$ cat src/rtl/alu_ctl_stage_if.sv
// alu_ctl_stage_if
//   Bundles the ID-side inputs and the registered EX-side outputs of the
//   ALU-control stage. The slave modport is the stage itself. The master
//   modport is whatever drives the ID side and observes the outputs.
interface alu_ctl_stage_if #(
  parameter int CNT_W = 8
) ();

  // ID-side instruction information
  logic             in_valid;
  logic [1:0]       aluop;
  logic [5:0]       funct;
  logic [5:0]       opcode;

  // Pipeline control
  logic             stall;
  logic             flush;
  logic             clr_sticky;

  // Registered EX-side results
  logic [3:0]       ctl;
  logic             ctl_valid;
  logic             illegal;
  logic             illegal_sticky;
  logic [CNT_W-1:0] illegal_cnt;

  modport slave (
    input  in_valid, aluop, funct, opcode,
    input  stall, flush, clr_sticky,
    output ctl, ctl_valid, illegal, illegal_sticky, illegal_cnt
  );

  modport master (
    output in_valid, aluop, funct, opcode,
    output stall, flush, clr_sticky,
    input  ctl, ctl_valid, illegal, illegal_sticky, illegal_cnt
  );

endinterface

$ cat src/rtl/alu_ctl_stage.sv
// alu_ctl_stage
//   Registered ALU-control encoder sitting at the ID->EX boundary.
//   - Decodes aluop plus funct/opcode into the 4-bit ALU control code.
//   - Holds the code in a pipeline register with stall and flush.
//   - Flags undecodable operations. Keeps a sticky flag and a saturating
//     count of the ones that were actually captured.
//   Optional feature macro: ALU_CTL_XORNOR_EN
//     defined   -> funct 100110/100111 and opcode 001110 decode to xor/nor
//     undefined -> those encodings are treated as undecodable
module alu_ctl_stage #(
  parameter int         CNT_W    = 8,
  parameter logic [3:0] IDLE_CTL = 4'b1111
) (
  input  logic               clk,
  input  logic               rst_n,
  alu_ctl_stage_if.slave     bus
);

  // ALU control codes
  localparam logic [3:0] CTL_ADD = 4'b0010;
  localparam logic [3:0] CTL_SUB = 4'b0110;
  localparam logic [3:0] CTL_AND = 4'b0000;
  localparam logic [3:0] CTL_OR  = 4'b0001;
  localparam logic [3:0] CTL_SLT = 4'b0111;
`ifdef ALU_CTL_XORNOR_EN
  localparam logic [3:0] CTL_XOR = 4'b1101;
  localparam logic [3:0] CTL_NOR = 4'b1100;
`endif

  // Main-decoder aluop classes
  localparam logic [1:0] ALUOP_ADD  = 2'b00;
  localparam logic [1:0] ALUOP_SUB  = 2'b01;
  localparam logic [1:0] ALUOP_RTYP = 2'b10;
  localparam logic [1:0] ALUOP_ITYP = 2'b11;

  // Counter saturation value and increment
  localparam logic [CNT_W-1:0] CNT_MAX = {CNT_W{1'b1}};
  localparam logic [CNT_W-1:0] CNT_ONE = CNT_W'(1);

  // Pipeline register state
  logic [3:0]       ctl_q,       ctl_d;
  logic             ctl_valid_q, ctl_valid_d;
  logic             illegal_q,   illegal_d;
  logic             sticky_q,    sticky_d;
  logic [CNT_W-1:0] cnt_q,       cnt_d;

  // Combinational decode results
  logic [3:0]       dec_ctl;
  logic             dec_illegal;
  logic             load_illegal;

  // Decode aluop/funct/opcode into a control code, or mark it undecodable
  always_comb begin
    dec_ctl     = IDLE_CTL;
    dec_illegal = 1'b0;
    case (bus.aluop)
      ALUOP_ADD: dec_ctl = CTL_ADD;
      ALUOP_SUB: dec_ctl = CTL_SUB;
      ALUOP_RTYP: begin
        case (bus.funct)
          6'b100000,
          6'b100001: dec_ctl = CTL_ADD;
          6'b100010,
          6'b100011: dec_ctl = CTL_SUB;
          6'b100100: dec_ctl = CTL_AND;
          6'b100101: dec_ctl = CTL_OR;
          6'b101010: dec_ctl = CTL_SLT;
`ifdef ALU_CTL_XORNOR_EN
          6'b100110: dec_ctl = CTL_XOR;
          6'b100111: dec_ctl = CTL_NOR;
`endif
          default: begin
            dec_ctl     = IDLE_CTL;
            dec_illegal = 1'b1;
          end
        endcase
      end
      ALUOP_ITYP: begin
        case (bus.opcode)
          6'b001000,
          6'b001001: dec_ctl = CTL_ADD;
          6'b001100: dec_ctl = CTL_AND;
          6'b001101: dec_ctl = CTL_OR;
          6'b001010: dec_ctl = CTL_SLT;
`ifdef ALU_CTL_XORNOR_EN
          6'b001110: dec_ctl = CTL_XOR;
`endif
          default: begin
            dec_ctl     = IDLE_CTL;
            dec_illegal = 1'b1;
          end
        endcase
      end
      default: begin
        dec_ctl     = IDLE_CTL;
        dec_illegal = 1'b1;
      end
    endcase
  end

  // Next-state for the pipeline register (flush > stall > load) and for the
  // illegal-op bookkeeping
  always_comb begin
    ctl_d       = ctl_q;
    ctl_valid_d = ctl_valid_q;
    illegal_d   = illegal_q;
    sticky_d    = sticky_q;
    cnt_d       = cnt_q;

    // Only an illegal op that actually lands in the register is counted.
    // A flushed or stalled one never reaches EX.
    load_illegal = !bus.flush && !bus.stall && bus.in_valid && dec_illegal;

    if (bus.flush) begin
      ctl_d       = IDLE_CTL;
      ctl_valid_d = 1'b0;
      illegal_d   = 1'b0;
    end else if (!bus.stall) begin
      ctl_valid_d = bus.in_valid;
      if (bus.in_valid) begin
        ctl_d     = dec_ctl;
        illegal_d = dec_illegal;
      end else begin
        ctl_d     = IDLE_CTL;
        illegal_d = 1'b0;
      end
    end

    if (bus.clr_sticky) begin
      sticky_d = 1'b0;
      cnt_d    = '0;
    end

    // A set in the same cycle as a clear wins. The count restarts at one.
    if (load_illegal) begin
      sticky_d = 1'b1;
      if (bus.clr_sticky) begin
        cnt_d = CNT_ONE;
      end else if (cnt_q != CNT_MAX) begin
        cnt_d = cnt_q + CNT_ONE;
      end
    end
  end

  // State registers with synchronous active-low reset
  always_ff @(posedge clk) begin
    if (!rst_n) begin
      ctl_q       <= IDLE_CTL;
      ctl_valid_q <= 1'b0;
      illegal_q   <= 1'b0;
      sticky_q    <= 1'b0;
      cnt_q       <= '0;
    end else begin
      ctl_q       <= ctl_d;
      ctl_valid_q <= ctl_valid_d;
      illegal_q   <= illegal_d;
      sticky_q    <= sticky_d;
      cnt_q       <= cnt_d;
    end
  end

  assign bus.ctl            = ctl_q;
  assign bus.ctl_valid      = ctl_valid_q;
  assign bus.illegal        = illegal_q;
  assign bus.illegal_sticky = sticky_q;
  assign bus.illegal_cnt    = cnt_q;

endmodule

$ cat src/flat_wrapper.sv
// flat-port wrapper written by rule: the top's interface ports become plain ports
module alu_ctl_stage_flat 
#(
  parameter int         CNT_W    = 8,
  parameter logic [3:0] IDLE_CTL = 4'b1111
)
  (clk, rst_n, bus_in_valid, bus_aluop, bus_funct, bus_opcode, bus_stall, bus_flush, bus_clr_sticky, bus_ctl, bus_ctl_valid, bus_illegal, bus_illegal_sticky, bus_illegal_cnt);
  alu_ctl_stage_if #(.CNT_W(CNT_W)) bus_i ();
  input  logic clk;
  input  logic rst_n;
  input wire logic [$bits(bus_i.in_valid)-1:0] bus_in_valid;
  input wire logic [$bits(bus_i.aluop)-1:0] bus_aluop;
  input wire logic [$bits(bus_i.funct)-1:0] bus_funct;
  input wire logic [$bits(bus_i.opcode)-1:0] bus_opcode;
  input wire logic [$bits(bus_i.stall)-1:0] bus_stall;
  input wire logic [$bits(bus_i.flush)-1:0] bus_flush;
  input wire logic [$bits(bus_i.clr_sticky)-1:0] bus_clr_sticky;
  output wire logic [$bits(bus_i.ctl)-1:0] bus_ctl;
  output wire logic [$bits(bus_i.ctl_valid)-1:0] bus_ctl_valid;
  output wire logic [$bits(bus_i.illegal)-1:0] bus_illegal;
  output wire logic [$bits(bus_i.illegal_sticky)-1:0] bus_illegal_sticky;
  output wire logic [$bits(bus_i.illegal_cnt)-1:0] bus_illegal_cnt;
  assign bus_i.in_valid = bus_in_valid;
  assign bus_i.aluop = bus_aluop;
  assign bus_i.funct = bus_funct;
  assign bus_i.opcode = bus_opcode;
  assign bus_i.stall = bus_stall;
  assign bus_i.flush = bus_flush;
  assign bus_i.clr_sticky = bus_clr_sticky;
  assign bus_ctl = bus_i.ctl;
  assign bus_ctl_valid = bus_i.ctl_valid;
  assign bus_illegal = bus_i.illegal;
  assign bus_illegal_sticky = bus_i.illegal_sticky;
  assign bus_illegal_cnt = bus_i.illegal_cnt;
  alu_ctl_stage #(.CNT_W(CNT_W), .IDLE_CTL(IDLE_CTL)) u_core (.clk(clk), .rst_n(rst_n), .bus(bus_i));
endmodule
$ cat config.mk
export PLATFORM = ihp-sg13g2
export DESIGN_NAME = alu_ctl_stage_flat
export DESIGN_NICKNAME = d
export VERILOG_FILES = /design/src/rtl/alu_ctl_stage_if.sv /design/src/rtl/alu_ctl_stage.sv /design/src/flat_wrapper.sv
export SDC_FILE = /design/constraint.sdc
export NUM_CORES = 1
export LEC_CHECK = 0
export CAP_MARGIN = 20
export CORE_AREA = 20 20 83 86
export DETAILED_ROUTE_END_ITERATION = 7
export DIE_AREA = 0 0 103 106
export DONT_BUFFER_PORTS = 1
export GPL_TIMING_DRIVEN = 0
export PLACE_DENSITY_LB_ADDON = 0.2
export SLEW_MARGIN = 10
export SYNTH_ARGS = -nofsm -noshare
export SYNTH_HDL_FRONTEND = slang
export SYNTH_SLANG_ARGS = --single-unit
$ cat constraint.sdc
create_clock -name clk -period 1 [get_ports clk]
set_input_delay 0 -clock clk [delete_from_list [all_inputs] [get_ports clk]]
set_output_delay 0 -clock clk [all_outputs]
set_load 0.1 [all_outputs]
==> After elaboration in Yosys (flattened, before gate mapping) <==
Index checks and enable logic that the tools add are counted.
{ "totals": {"input_bits": 20, "wordCells": 50, "reg_bits": 15, "output_inout_bits": 15} }
{ "classes": {"add_sub_neg": 1, "n_eq_ne": 16, "bitwise": 1, "muxes": 14, "n_reduce_logical": 13} }
{ "ops": {"columns": ["cell", "count"], "rows": [
  ["6-bit equality test (second input constant)", 7],
  ["8-bit two-way mux", 4],
  ["4-bit one-hot mux with 4 select lines", 2],
  ["6-bit by 4-bit equality test with 1-bit output (second input constant)", 5],
  ["4-bit one-hot mux with 5 select lines", 1],
  ["8-bit by 1-bit adder with 8-bit output (second input constant)", 1],
  ["8-bit != test (second input constant)", 1],
  ["2-bit OR reduction", 4],
  ["7-bit OR reduction", 1],
  ["1-bit two-way mux", 5],
  ["5-bit OR reduction", 1],
  ["2-bit equality test (second input constant)", 2],
  ["4-bit two-way mux", 1],
  ["1-bit logical AND", 3],
  ["2-bit by 1-bit equality test with 1-bit output (second input constant)", 1],
  ["1-bit logical NOT", 2],
  ["2-bit logical NOT", 1],
  ["1-bit one-hot mux with 2 select lines", 1],
  ["2-bit nonzero test", 1],
  ["1-bit inverter", 1]
]} }

==> Depth between registers and ports, before layout <==
Gate-level depths: netlist of the first run.
{ "logic_depth": {"word_depth": 6, "mapped_depth": 7, "depth_no_buf": 5} }

==> Worst setup path before layout of the first run <==
OpenSTA, ideal clock, no wires.
{ "synth_timing": {"kind": "register -> register", "startpoint": "register u_core.cnt_q[0], in the netlist u_core.bus.illegal_cnt[0]", "endpoint": "register u_core.cnt_q[5], in the netlist u_core.bus.illegal_cnt[5]", "setup_time_ns": 0.126, "path_slack_ns": -0.350, "arrival_ns": 1.224, "stages_incl_launch_ff": 6, "path_cell_list": "dfrbpq_1 > nand3_1 > nor3_2 > nand4_1 > o21ai_1 > a21oi_1"} }
{ "synth_between": {"elab_chain_len": 4, "elab_cells_between_ends": 5, "cone_classes": "add/sub (1); eq/ne (1); mux (3)"} }
{ "synth_lines": {"columns": ["element", "line_no", "text"], "rows": [
  ["start, declared", "alu_ctl_stage.sv:45", "logic [CNT_W-1:0] cnt_q, cnt_d;"],
  ["start signal, assigned", "alu_ctl_stage.sv:158", "cnt_q <= cnt_d;"],
  ["8-bit by 1-bit adder with 8-bit output or 8-bit != test (tied branches)", "alu_ctl_stage.sv:140, alu_ctl_stage.sv:139", null],
  ["8-bit two-way mux (*)", "alu_ctl_stage.sv:139", "end else if (cnt_q != CNT_MAX) begin"],
  ["8-bit two-way mux (*)", "alu_ctl_stage.sv:137", "if (bus.clr_sticky) begin"],
  ["8-bit two-way mux (*)", "alu_ctl_stage.sv:135", "if (load_illegal) begin"]
]} }
Mark *: on every way between the ends. The rest lies on a longest branch, timed or not.
A chain may end at the register's enable or synchronous reset.

==> Final worst setup path of the first run <==
Ends and elaborated chain as after synthesis.

==> run metrics, run 1 <==
status=finished, violations left; failing checks=setup timing; initial antenna violation count=0; post-DP HPWL=3.02 mm; full die area=10900 um2; Hold Path Depth=3; endpoints failing setup=8; Worst Reg-to-Reg Cells=6; Slew @ Worst Pin=0.450 ns; WP data required=1.07 ns; Max-Cap Viols=0; Die Height=106 um; worst hold slack=0.00912 ns; fmax=819 MHz; max-fanout violation count=0; largest net degree at the start of global routing=9; clock sinks=15; TritonCTS clock tree=done; final WL=3.95 mm; Die X=103 um; I/O pin cnt=35; # fillers=235; CP Capture Type=flip-flop; routed vias=917; First-pass DRT Iterations=4; HP Class=in -> reg; Post-layout nets=170; pwr/cell area=587 nW/um2; Psw=0.228 mW; Num CTS Buffers=5; Slew headroom=82.0%; Mean Syn Cell Area=14.5 um2; DRT Metal2 WL=2.40 mm; final period utilization=122%; Area Overhead vs Synth=17.1%; Period minus WS final=1.22 ns; Sequential Power Share=68.1%; Synthesis Warnings=1; Slew Limit Fails=0; mapped cell area=1750 um2; worst setup margin=-0.220 ns; Rows=16; Max Used Layer=Metal5; Syn Inst Count=121; GRT Util Overall=5.33%; vias per inst=6.07; clock latency on the worst-skew pair=0.19 ns; root buffer cell=buf_2; Gate power share=9.2%; # diodes=0; initial core utilization=46.4%; Worst-path clk slew=0.05 ns; DR WL Metal4=65 um; Metal3 Wirelength=1.47 mm; P_leak=113 nW; Clk pwr share=22.7%; Switching Fraction=19.0%; Pwr Total=1.20 mW; CP Launch Type=flip-flop; DR WL/cell=26.2 um; GP Congestion=0.499; Core Area=3770 um2; Port Buf Inserts=0; skew final=0.00847 ns; Finished Cell Area=2050 um2; vias in the first global route=887; RSZ-0062 raised after global routing=yes; Synth Register Bits=15; Clock Tree Buf Depth=2; Taps Inserted=0; iteration-0 DRC count of the detailed router=56; dpl cell area=1880 um2; Peak VDD IR=4160 uV; worst endpoint data arrival time=1.29 ns; kind of critical path=reg -> reg; Final Hold Fails=0; H-tree levels=2; remaining antenna violation count=0; drt drc=0; P_int=0.975 mW; grt total ovfl=0; fraction of layout cells with a size suffix above 1=18.5%; distinct cell type count after synthesis=27; post-synthesis sequential area ratio=42.0%; first-pass GRT wire length=6.06 mm; crit-path max FO=7
==> power by group through the flow <==
stage	Combinational (mW)	Clock, mW	Sequential (mW)
3_3_place_gp	0.0905	0	0.832
4_1_cts	0.108	0.287	0.819
6_report	0.110	0.273	0.820
3_5_place_dp	0.0928	0	0.832
5_1_grt	0.120	0.313	0.818
2_1_floorplan	0.0794	0	0.830
==> path summary, 6_finish.rpt <==
path	end	startpoint	slack, ns
min	u_core.bus.illegal_cnt[6]$_SDFF_PN0_	bus_flush	0.009
max	u_core.bus.illegal_cnt[5]$_SDFF_PN0_	u_core.bus.illegal_cnt[0]$_SDFF_PN0_	-0.22
min reg2reg	u_core.bus.illegal_cnt[6]$_SDFF_PN0_	u_core.bus.illegal_cnt[6]$_SDFF_PN0_	0.47
max reg2reg	u_core.bus.illegal_cnt[5]$_SDFF_PN0_	u_core.bus.illegal_cnt[0]$_SDFF_PN0_	-0.22
==> cells in the final DEF (no fill, tap or decap), drive strengths merged, types with 6 or more instances in the layout <==
cell and n:
nor2 10, nand2 7, inv 15, nand2b 6, dfrbpq 15, buf 13
nor2b 6, nand3 6, o21ai 17, tiehi 15, nand4 6, a21oi 10
==> metrics by stage <==
step	TNS (ns)	std cells	util [%]	setup WS [ns]
2_1_floorplan	-0.710	135	-	-0.124
3_3_place_gp	-1.79	135	49.5	-0.266
3_5_place_dp	-2.26	136	49.7	-0.335
4_1_cts	-1.59	151	54.3	-0.237
5_1_grt	-2.20	151	54.3	-0.308
6_report	-1.53	151	54.3	-0.220
==> synthesized netlist by cell type <==
| cell | n | area share (%) |
|---|---|---|
| o21ai_1 | 17 | 8.8 |
| dfrbpq_1 | 15 | 42 |
| inv_1 | 14 | 4.4 |
| nor2_1 | 8 | 3.3 |
| a21oi_1 | 7 | 3.6 |
| nand2_1 | 7 | 2.9 |
| nand3_1 | 6 | 3.1 |
| nand4_1 | 6 | 3.7 |
| and2_1 | 5 | 2.6 |
| nand2b_1 | 5 | 2.6 |
| nand3b_1 | 5 | 3.6 |
| nor2b_1 | 5 | 2.6 |
| a21oi_2 | 3 | 2.5 |
| a22oi_1 | 3 | 1.9 |
| nor2_2 | 2 | 1.2 |
| nor3_1 | 2 | 1.0 |
| a221oi_1 | 1 | 0.83 |
| buf_1 | 1 | 0.41 |
| buf_16 | 1 | 2.6 |
| buf_4 | 1 | 0.83 |
| nand2b_2 | 1 | 0.83 |
| nor2b_2 | 1 | 0.73 |
| nor3_2 | 1 | 0.93 |
| nor4_1 | 1 | 0.62 |
| nor4_2 | 1 | 1.2 |
| or3_1 | 1 | 0.73 |
| tiehi | 1 | 0.41 |
==> flip-flops by register name, indices dropped and copies added (netlist names) <==
register                   cells
u_core.bus.illegal_sticky      1
u_core.bus.ctl                 4
u_core.bus.illegal             1
u_core.bus.ctl_valid           1
u_core.bus.illegal_cnt         8
==> routing by layer <==
metal | global-route usage (%) | vias up
Metal3 | 6.91 | 18
Metal4 | 0 | 2
Metal2 | 15.8 | 426
Metal5 | 0 | -
Metal1 | - | 471
==> layout make-up <==
cell class,count,area (um2),area share (%)
buffer,2,59.9,2.92
clock buffer,7,59.9,2.92
clock inverter,1,5.44,0.265
inverter,14,76.2,3.72
multi-input combinational,88,871,42.5
sequential,15,749,36.5
tie,15,109,5.31
timing repair buffer,9,120,5.84
==> worst max-delay path, stage by stage (launching register included) <==
cell and delay, ns:
dfrbpq_2 0.37, nand3_1 0.13, buf_4 0.12, nor3_2 0.15
nand4_1 0.16, o21ai_1 0.12, a21oi_1 0.05
==> what timing repair did <==
action	4_1_cts	5_1_grt
hold endpoints to repair	15	0
hold buffers	5	0
endpoints found under the setup margin	8	8
cloned	0	0
gates resized for setup	2	0
pin swaps	10	6
setup buffers	3	0
==> logic make-up (layout without fill, tap and decap cells) <==
kind of cell | count (synthesis) | in the layout | share of synthesized area [%]
flops | 15 | 15 | 42.0
compound gates | 31 | 31 | 17.6
buf+inv | 17 | 33 | 8.19
other cells | 1 | 15 | 0.415
simple gates | 57 | 57 | 31.8
(Power assumes the default switching activity.)
==> inputs of run 2 (changes only) <==
--- a/config.mk
+++ b/config.mk
@@ -7,6 +7,7 @@
 export LEC_CHECK = 0
 export CAP_MARGIN = 20
 export CORE_AREA = 20 20 83 86
+export CTS_BUF_LIST = sg13g2_buf_8
 export DETAILED_ROUTE_END_ITERATION = 7
 export DIE_AREA = 0 0 103 106
 export DONT_BUFFER_PORTS = 1
==> constraint.sdc (replaced) <==
create_clock -name clk -period 1.3 [get_ports clk]
set_input_delay 0 -clock clk [delete_from_list [all_inputs] [get_ports clk]]
set_output_delay 0 -clock clk [all_outputs]
set_load 0.1 [all_outputs]
==> run metrics, run 2 (synthesized netlist as in run 1, its figures left out) <==
status=finished, final reports clean; R2R Path Start=u_core.bus.illegal_cnt[0]$_SDFF_PN0_; Die Height=106 um (unchanged); Final Hold Fails=0 (unchanged); Worst Reg-to-Reg Cells=6 (unchanged); Clock Tree Buf Depth=2 (unchanged); fmax=797 MHz (-2.8%); Slew @ Worst Pin=0.453 ns (+0.00249 ns); final period utilization=96.5% (-25 points); Period minus WS final=1.26 ns (+0.0347 ns); Post-Layout Cell Count=151 (unchanged); endpoints failing setup=0 (-8); Hold Path Depth=3 (unchanged); worst hold slack=0.0204 ns (+0.0113 ns); DR WL/cell=23.5 um (-10%); final WL=3.54 mm (-10%); kind of critical path=reg -> reg; largest net degree at the start of global routing=9 (unchanged); max-fanout violation count=0 (unchanged); Taps Inserted=0 (unchanged); iteration-0 DRC count of the detailed router=71 (+27%); post-layout util=55.2% (+0.91 points); CP max stage delay=0.36 ns (about the same); Core Area=3770 um2 (unchanged); Reg2Reg Setup Slack=0.04 ns (+0.27 ns); HP Class=in -> reg; Slew Limit Fails=0 (unchanged); TritonCTS clock tree=done; clock sinks=15 (unchanged); # fillers=220 (-6.4%); setup TNS=0 ns (+1.53 ns); GP Congestion=0.505 (+1.2%); root buffer cell=buf_8; Rows=16 (unchanged); Buf/Inv on CP=1 (unchanged); worst endpoint data arrival time=1.27 ns (-0.02 ns); Area Overhead vs Synth=19.1%; # diodes=0 (unchanged); initial antenna violation count=0 (unchanged); fraction of layout cells with a size suffix above 1=16.6% (-2.0 points); Max-Cap Viols=0 (unchanged); initial core utilization=46.4% (unchanged); Num CTS Buffers=5 (unchanged); Die X=103 um (unchanged); cells along the critical path=nand3_1 -> buf_4 -> nor3_2 -> nand4_1 -> o21ai_1 -> a21oi_1; post-DP HPWL=2.80 mm (-7.2%); Port Buf Inserts=0 (unchanged); max reg flops=8 (unchanged); clock latency on the worst-skew pair=0.14 ns (-0.05 ns); first-pass GRT wire length=5.59 mm (-7.7%); full die area=10900 um2 (unchanged); CP Launch Type=flip-flop; commonest non-fill, non-tap cells in the layout=inv_1, o21ai_1, tiehi; remaining antenna violation count=0 (unchanged); Pwr Total=1.14 mW (-5.3%); grt total ovfl=0 (unchanged); P_leak=115 nW (+1.6%); Slew headroom=81.9% (-0.099 points); placed cells=136 (unchanged); crit-path max FO=7 (unchanged); WP data required=1.32 ns (+0.25 ns); skew final=0.00371 ns (-0.00476 ns); I/O pin cnt=35 (unchanged); slowest CP cell=dfrbpq_2; H-tree levels=2 (unchanged); hold endpoint=u_core.bus.ctl_valid$_SDFFE_PP0N_; vias per inst=5.73 (-5.7%); pwr/cell area=547 nW/um2 (-6.8%); drt drc=0 (unchanged); First-pass DRT Iterations=4 (unchanged); Worst-path clk slew=0.03 ns (-0.02 ns); Peak VDD IR=3220 uV (-22%); Post-layout nets=170 (unchanged); GRT Util Overall=4.80% (-0.53 points); CP Capture Type=flip-flop; Reg-to-Reg End=u_core.bus.illegal_cnt[5]$_SDFF_PN0_; vias in the first global route=833 (-6.1%); Top Family by Delay on Critical Path=simple AND/OR/NAND/NOR gates; Hold Startpoint=bus_stall; routed vias=865 (-5.7%)
==> run 2: changes by cell type in the layout (fill, tap and decap cells not counted), moves of 2 or more <==
cell / previous run / this run
buf_2: 6 / 0
inv_1: 15 / 17
buf_1: 4 / 6
dlygate4sd3_1: 5 / 2
buf_8: 0 / 5
==> run 2: tightest hold or removal path, cell delays in order <==
cell and delay (ns):
nor2b_1 0.04, a21oi_1 0.05, nor2b_1 0.03
==> run 2: repair_timing <==
action | in CTS | in global routing
hold buffers | 2 | 0
hold endpoints to repair | 3 | 0
setup endpoints to repair | 8 | 7
resized for setup | 4 | 2
pin swaps | 0 | 2
setup buffers | 0 | 5
==> run 2: power by group <==
group	internal [mW]	switching [mW]	total [mW]
clock network	0.289	0.139	0.428
registers	0.616	0.0191	0.635
logic	0.0382	0.0384	0.0766
==> run 2: worst max path at each step <==
stage | slack [ns] | end | from | cells after the start
6_report | 0.04 | u_core.bus.illegal_cnt[5]$_SDFF_PN0_ | u_core.bus.illegal_cnt[0]$_SDFF_PN0_ | 6
5_1_grt | -0.01 | u_core.bus.illegal_cnt[5]$_SDFF_PN0_ | u_core.bus.illegal_cnt[0]$_SDFF_PN0_ | 6
4_1_cts | 0.006 | u_core.bus.illegal_cnt[1]$_SDFF_PN0_ | u_core.bus.illegal_cnt[7]$_SDFF_PN0_ | 6
3_5_place_dp | -0.13 | u_core.bus.illegal_cnt[5]$_SDFF_PN0_ | u_core.bus.illegal_cnt[2]$_SDFF_PN0_ | 5
3_3_place_gp | -0.13 | u_core.bus.illegal_cnt[5]$_SDFF_PN0_ | u_core.bus.illegal_cnt[2]$_SDFF_PN0_ | 5
2_1_floorplan | 0.01 | u_core.bus.illegal_cnt[5]$_SDFF_PN0_ | u_core.bus.illegal_cnt[2]$_SDFF_PN0_ | 5
==> run 2: metrics by stage <==
| step | area [um2] | setup slack (ns) |
|---|---|---|
| CTS | 2040 | 0.00580 |
| global placement | 1860 | -0.128 |
| detailed placement | 1860 | -0.134 |
| floorplan | 1860 | 0.0111 |
| global route | 2080 | -0.0118 |
| finish | 2080 | 0.0449 |
==> run 2: layer usage <==
metal	track usage, %	up-vias	share of wire (%)	wire (um)
Metal5	0	-	0	0
Metal4	0	0	0.99	35
Metal3	7.37	9	43	1530
Metal2	12.6	382	56	1980
Metal1	-	474	-	-
==> run 2: cell type report <==
cell class | instances | area (um2) | area share, %
flip-flops and latches | 15 | 749 | 35.9
clock inverters | 3 | 16.3 | 0.783
clock buffers | 5 | 118 | 5.66
tie cells | 15 | 109 | 5.22
multi-input cells | 88 | 865 | 41.5
plain buffers | 3 | 67.1 | 3.22
repair buffers | 8 | 83.5 | 4.00
inverters | 14 | 76.2 | 3.66
==> inputs of run 3 (changes only) <==
--- a/config.mk
+++ b/config.mk
@@ -13,6 +13,7 @@
 export DONT_BUFFER_PORTS = 1
 export GPL_TIMING_DRIVEN = 0
 export PLACE_DENSITY_LB_ADDON = 0.2
+export REMOVE_ABC_BUFFERS = 1
 export SLEW_MARGIN = 10
 export SYNTH_ARGS = -nofsm -noshare
 export SYNTH_HDL_FRONTEND = slang
==> run metrics, run 3 (synthesized netlist as in run 1, its figures left out) <==
commonest non-fill, non-tap cells in the layout=o21ai_1, inv_1, tiehi; Slew Limit Fails=0 (unchanged); Taps Inserted=0 (unchanged); initial core utilization=46.4% (unchanged); post-layout util=53.2% (-2.1 points); Metal3 Wirelength=1.52 mm (-0.79%); remaining antenna violation count=0 (unchanged); Reg-to-Reg End=u_core.bus.illegal_cnt[5]$_SDFF_PN0_; pre-CTS setup slack=-0.228 ns (-0.0935 ns); TritonCTS clock tree=done; I/O pin cnt=35 (unchanged); GRT Util Overall=4.97% (+0.17 points); max reg flops=8 (unchanged); R2R Path Start=u_core.bus.illegal_cnt[0]$_SDFF_PN0_; Worst-path clk slew=0.02 ns (about the same); crit path to=u_core.bus.illegal_cnt[5]$_SDFF_PN0_; final period utilization=96.3% (-0.30 points); # diodes=0 (unchanged); endpoints failing setup=0 (unchanged); CP Launch Type=flip-flop; GP Congestion=0.543 (+7.4%); Peak VDD IR=3980 uV (+23%); WP data required=1.31 ns (about the same); largest net degree at the start of global routing=9 (unchanged); drt drc=0 (unchanged); fraction of layout cells with a size suffix above 1=15.0% (-1.6 points); Reg2Reg Setup Slack=0.05 ns (about the same); Post-layout nets=168 (-1.2%); vias per inst=5.72 (-0.13%); worst setup margin=0.0487 ns (+0.00384 ns); commonest non-fill, non-tap cell in the layout=o21ai_1; Period minus WS final=1.25 ns (-0.00384 ns); kind of critical path=reg -> reg; crit-path max FO=7 (unchanged); post-DP HPWL=2.87 mm (+2.4%); initial antenna violation count=0 (unchanged); full die area=10900 um2 (unchanged); iteration-0 DRC count of the detailed router=50 (-30%); # fillers=216 (-1.8%); vias in the first global route=843 (+1.2%); root buffer cell=buf_8; Slew @ Worst Pin=0.451 ns (-0.00217 ns); Die X=103 um (unchanged); Num CTS Buffers=5 (unchanged); Final Hold Fails=0 (unchanged); skew final=0.00202 ns (-0.00169 ns); DR WL/cell=24.0 um (+2.3%); DRT Metal2 WL=1.97 mm (-0.51%); final WL=3.53 mm (-0.42%); worst endpoint data arrival time=1.26 ns (about the same); Port Buf Inserts=0 (unchanged); max-fanout violation count=0 (unchanged); Pwr Total=1.11 mW (-2.8%); clock sinks=15 (unchanged); status=finished, final reports clean; Area Overhead vs Synth=14.6%; crit path from=u_core.bus.illegal_cnt[0]$_SDFF_PN0_; CP Capture Type=flip-flop; setup TNS=0 ns (unchanged); first-pass GRT wire length=5.67 mm (+1.5%); Clock Tree Buf Depth=2 (unchanged); Rows=16 (unchanged); grt total ovfl=0 (unchanged); Die Height=106 um (unchanged); Slew headroom=82.0% (+0.087 points); fmax=799 MHz (+0.31%); Worst Reg-to-Reg Cells=6 (unchanged); clock latency on the worst-skew pair=0.14 ns (about the same); routed vias=841 (-2.8%); P_leak=119 nW (+3.8%); pwr/cell area=552 nW/um2 (+1.0%); Max-Cap Viols=0 (unchanged); DR WL Metal4=42 um (+20%); H-tree levels=2 (unchanged); Core Area=3770 um2 (unchanged); HP Class=in -> reg; Finished Cell Area=2010 um2 (-3.7%); dpl cell area=1800 um2 (-3.4%); First-pass DRT Iterations=4 (unchanged)
## run 3: how the worst min path moves through the flow
stage              start                              endpoint  slack (ns)  depth (start not counted)
6_report       bus_stall     u_core.bus.ctl_valid$_SDFFE_PP0N_        0.02                          3
3_5_place_dp       rst_n  u_core.bus.illegal_cnt[0]$_SDFF_PN0_        0.10                          2
4_1_cts        bus_stall        u_core.bus.ctl[3]$_SDFFE_PP1N_        0.02                          2
3_3_place_gp       rst_n  u_core.bus.illegal_cnt[0]$_SDFF_PN0_        0.10                          2
2_1_floorplan      rst_n  u_core.bus.illegal_cnt[0]$_SDFF_PN0_         0.1                          2
5_1_grt        bus_stall        u_core.bus.ctl[3]$_SDFFE_PP1N_        0.03                          2
## run 3: area by class of cell
type / count / area [um2] / share of cell area [%]
clock buffers: 5 / 118 / 5.88
clock inverters: 1 / 5.44 / 0.271
inverters: 14 / 76.2 / 3.80
multi-input cells: 88 / 865 / 43.1
flip-flops and latches: 15 / 749 / 37.3
tie cells: 15 / 109 / 5.42
repair buffers: 9 / 83.5 / 4.16
## run 3: worst max-delay path, cell delays in order (launching register included)
cell      delay (ns)
dfrbpq_2        0.36
nand3_1         0.16
buf_1           0.11
nor3_2          0.19
nand4_1         0.15
o21ai_1         0.12
a21oi_1         0.05
## run 3: where the power goes
group	internal [mW]	switching (mW)
combinational	0.0271	0.0365
clock	0.284	0.125
sequential	0.616	0.0192
total	0.928	0.181
## run 3: timing repair
action,CTS,global route
gates resized for setup,5,3
pin swaps,0,3
endpoints found under the setup margin,8,8
setup buffers,0,5
hold endpoints to repair,3,0
hold buffers,2,0
## run 3: metal layers
metal,GRT usage (%),vias to the layer above,part of all wire [%]
Metal2,13.2,359,56
Metal5,0,-,0
Metal1,-,468,-
Metal3,7.50,14,43
Metal4,0,0,1.2
## run 3: through the flow
stage | instances | hold slack (ns)
6_report | 147 | 0.0218
3_5_place_dp | 134 | 0.104
5_1_grt | 147 | 0.0318
3_3_place_gp | 132 | 0.102
2_1_floorplan | 132 | 0.0969
4_1_cts | 142 | 0.0234
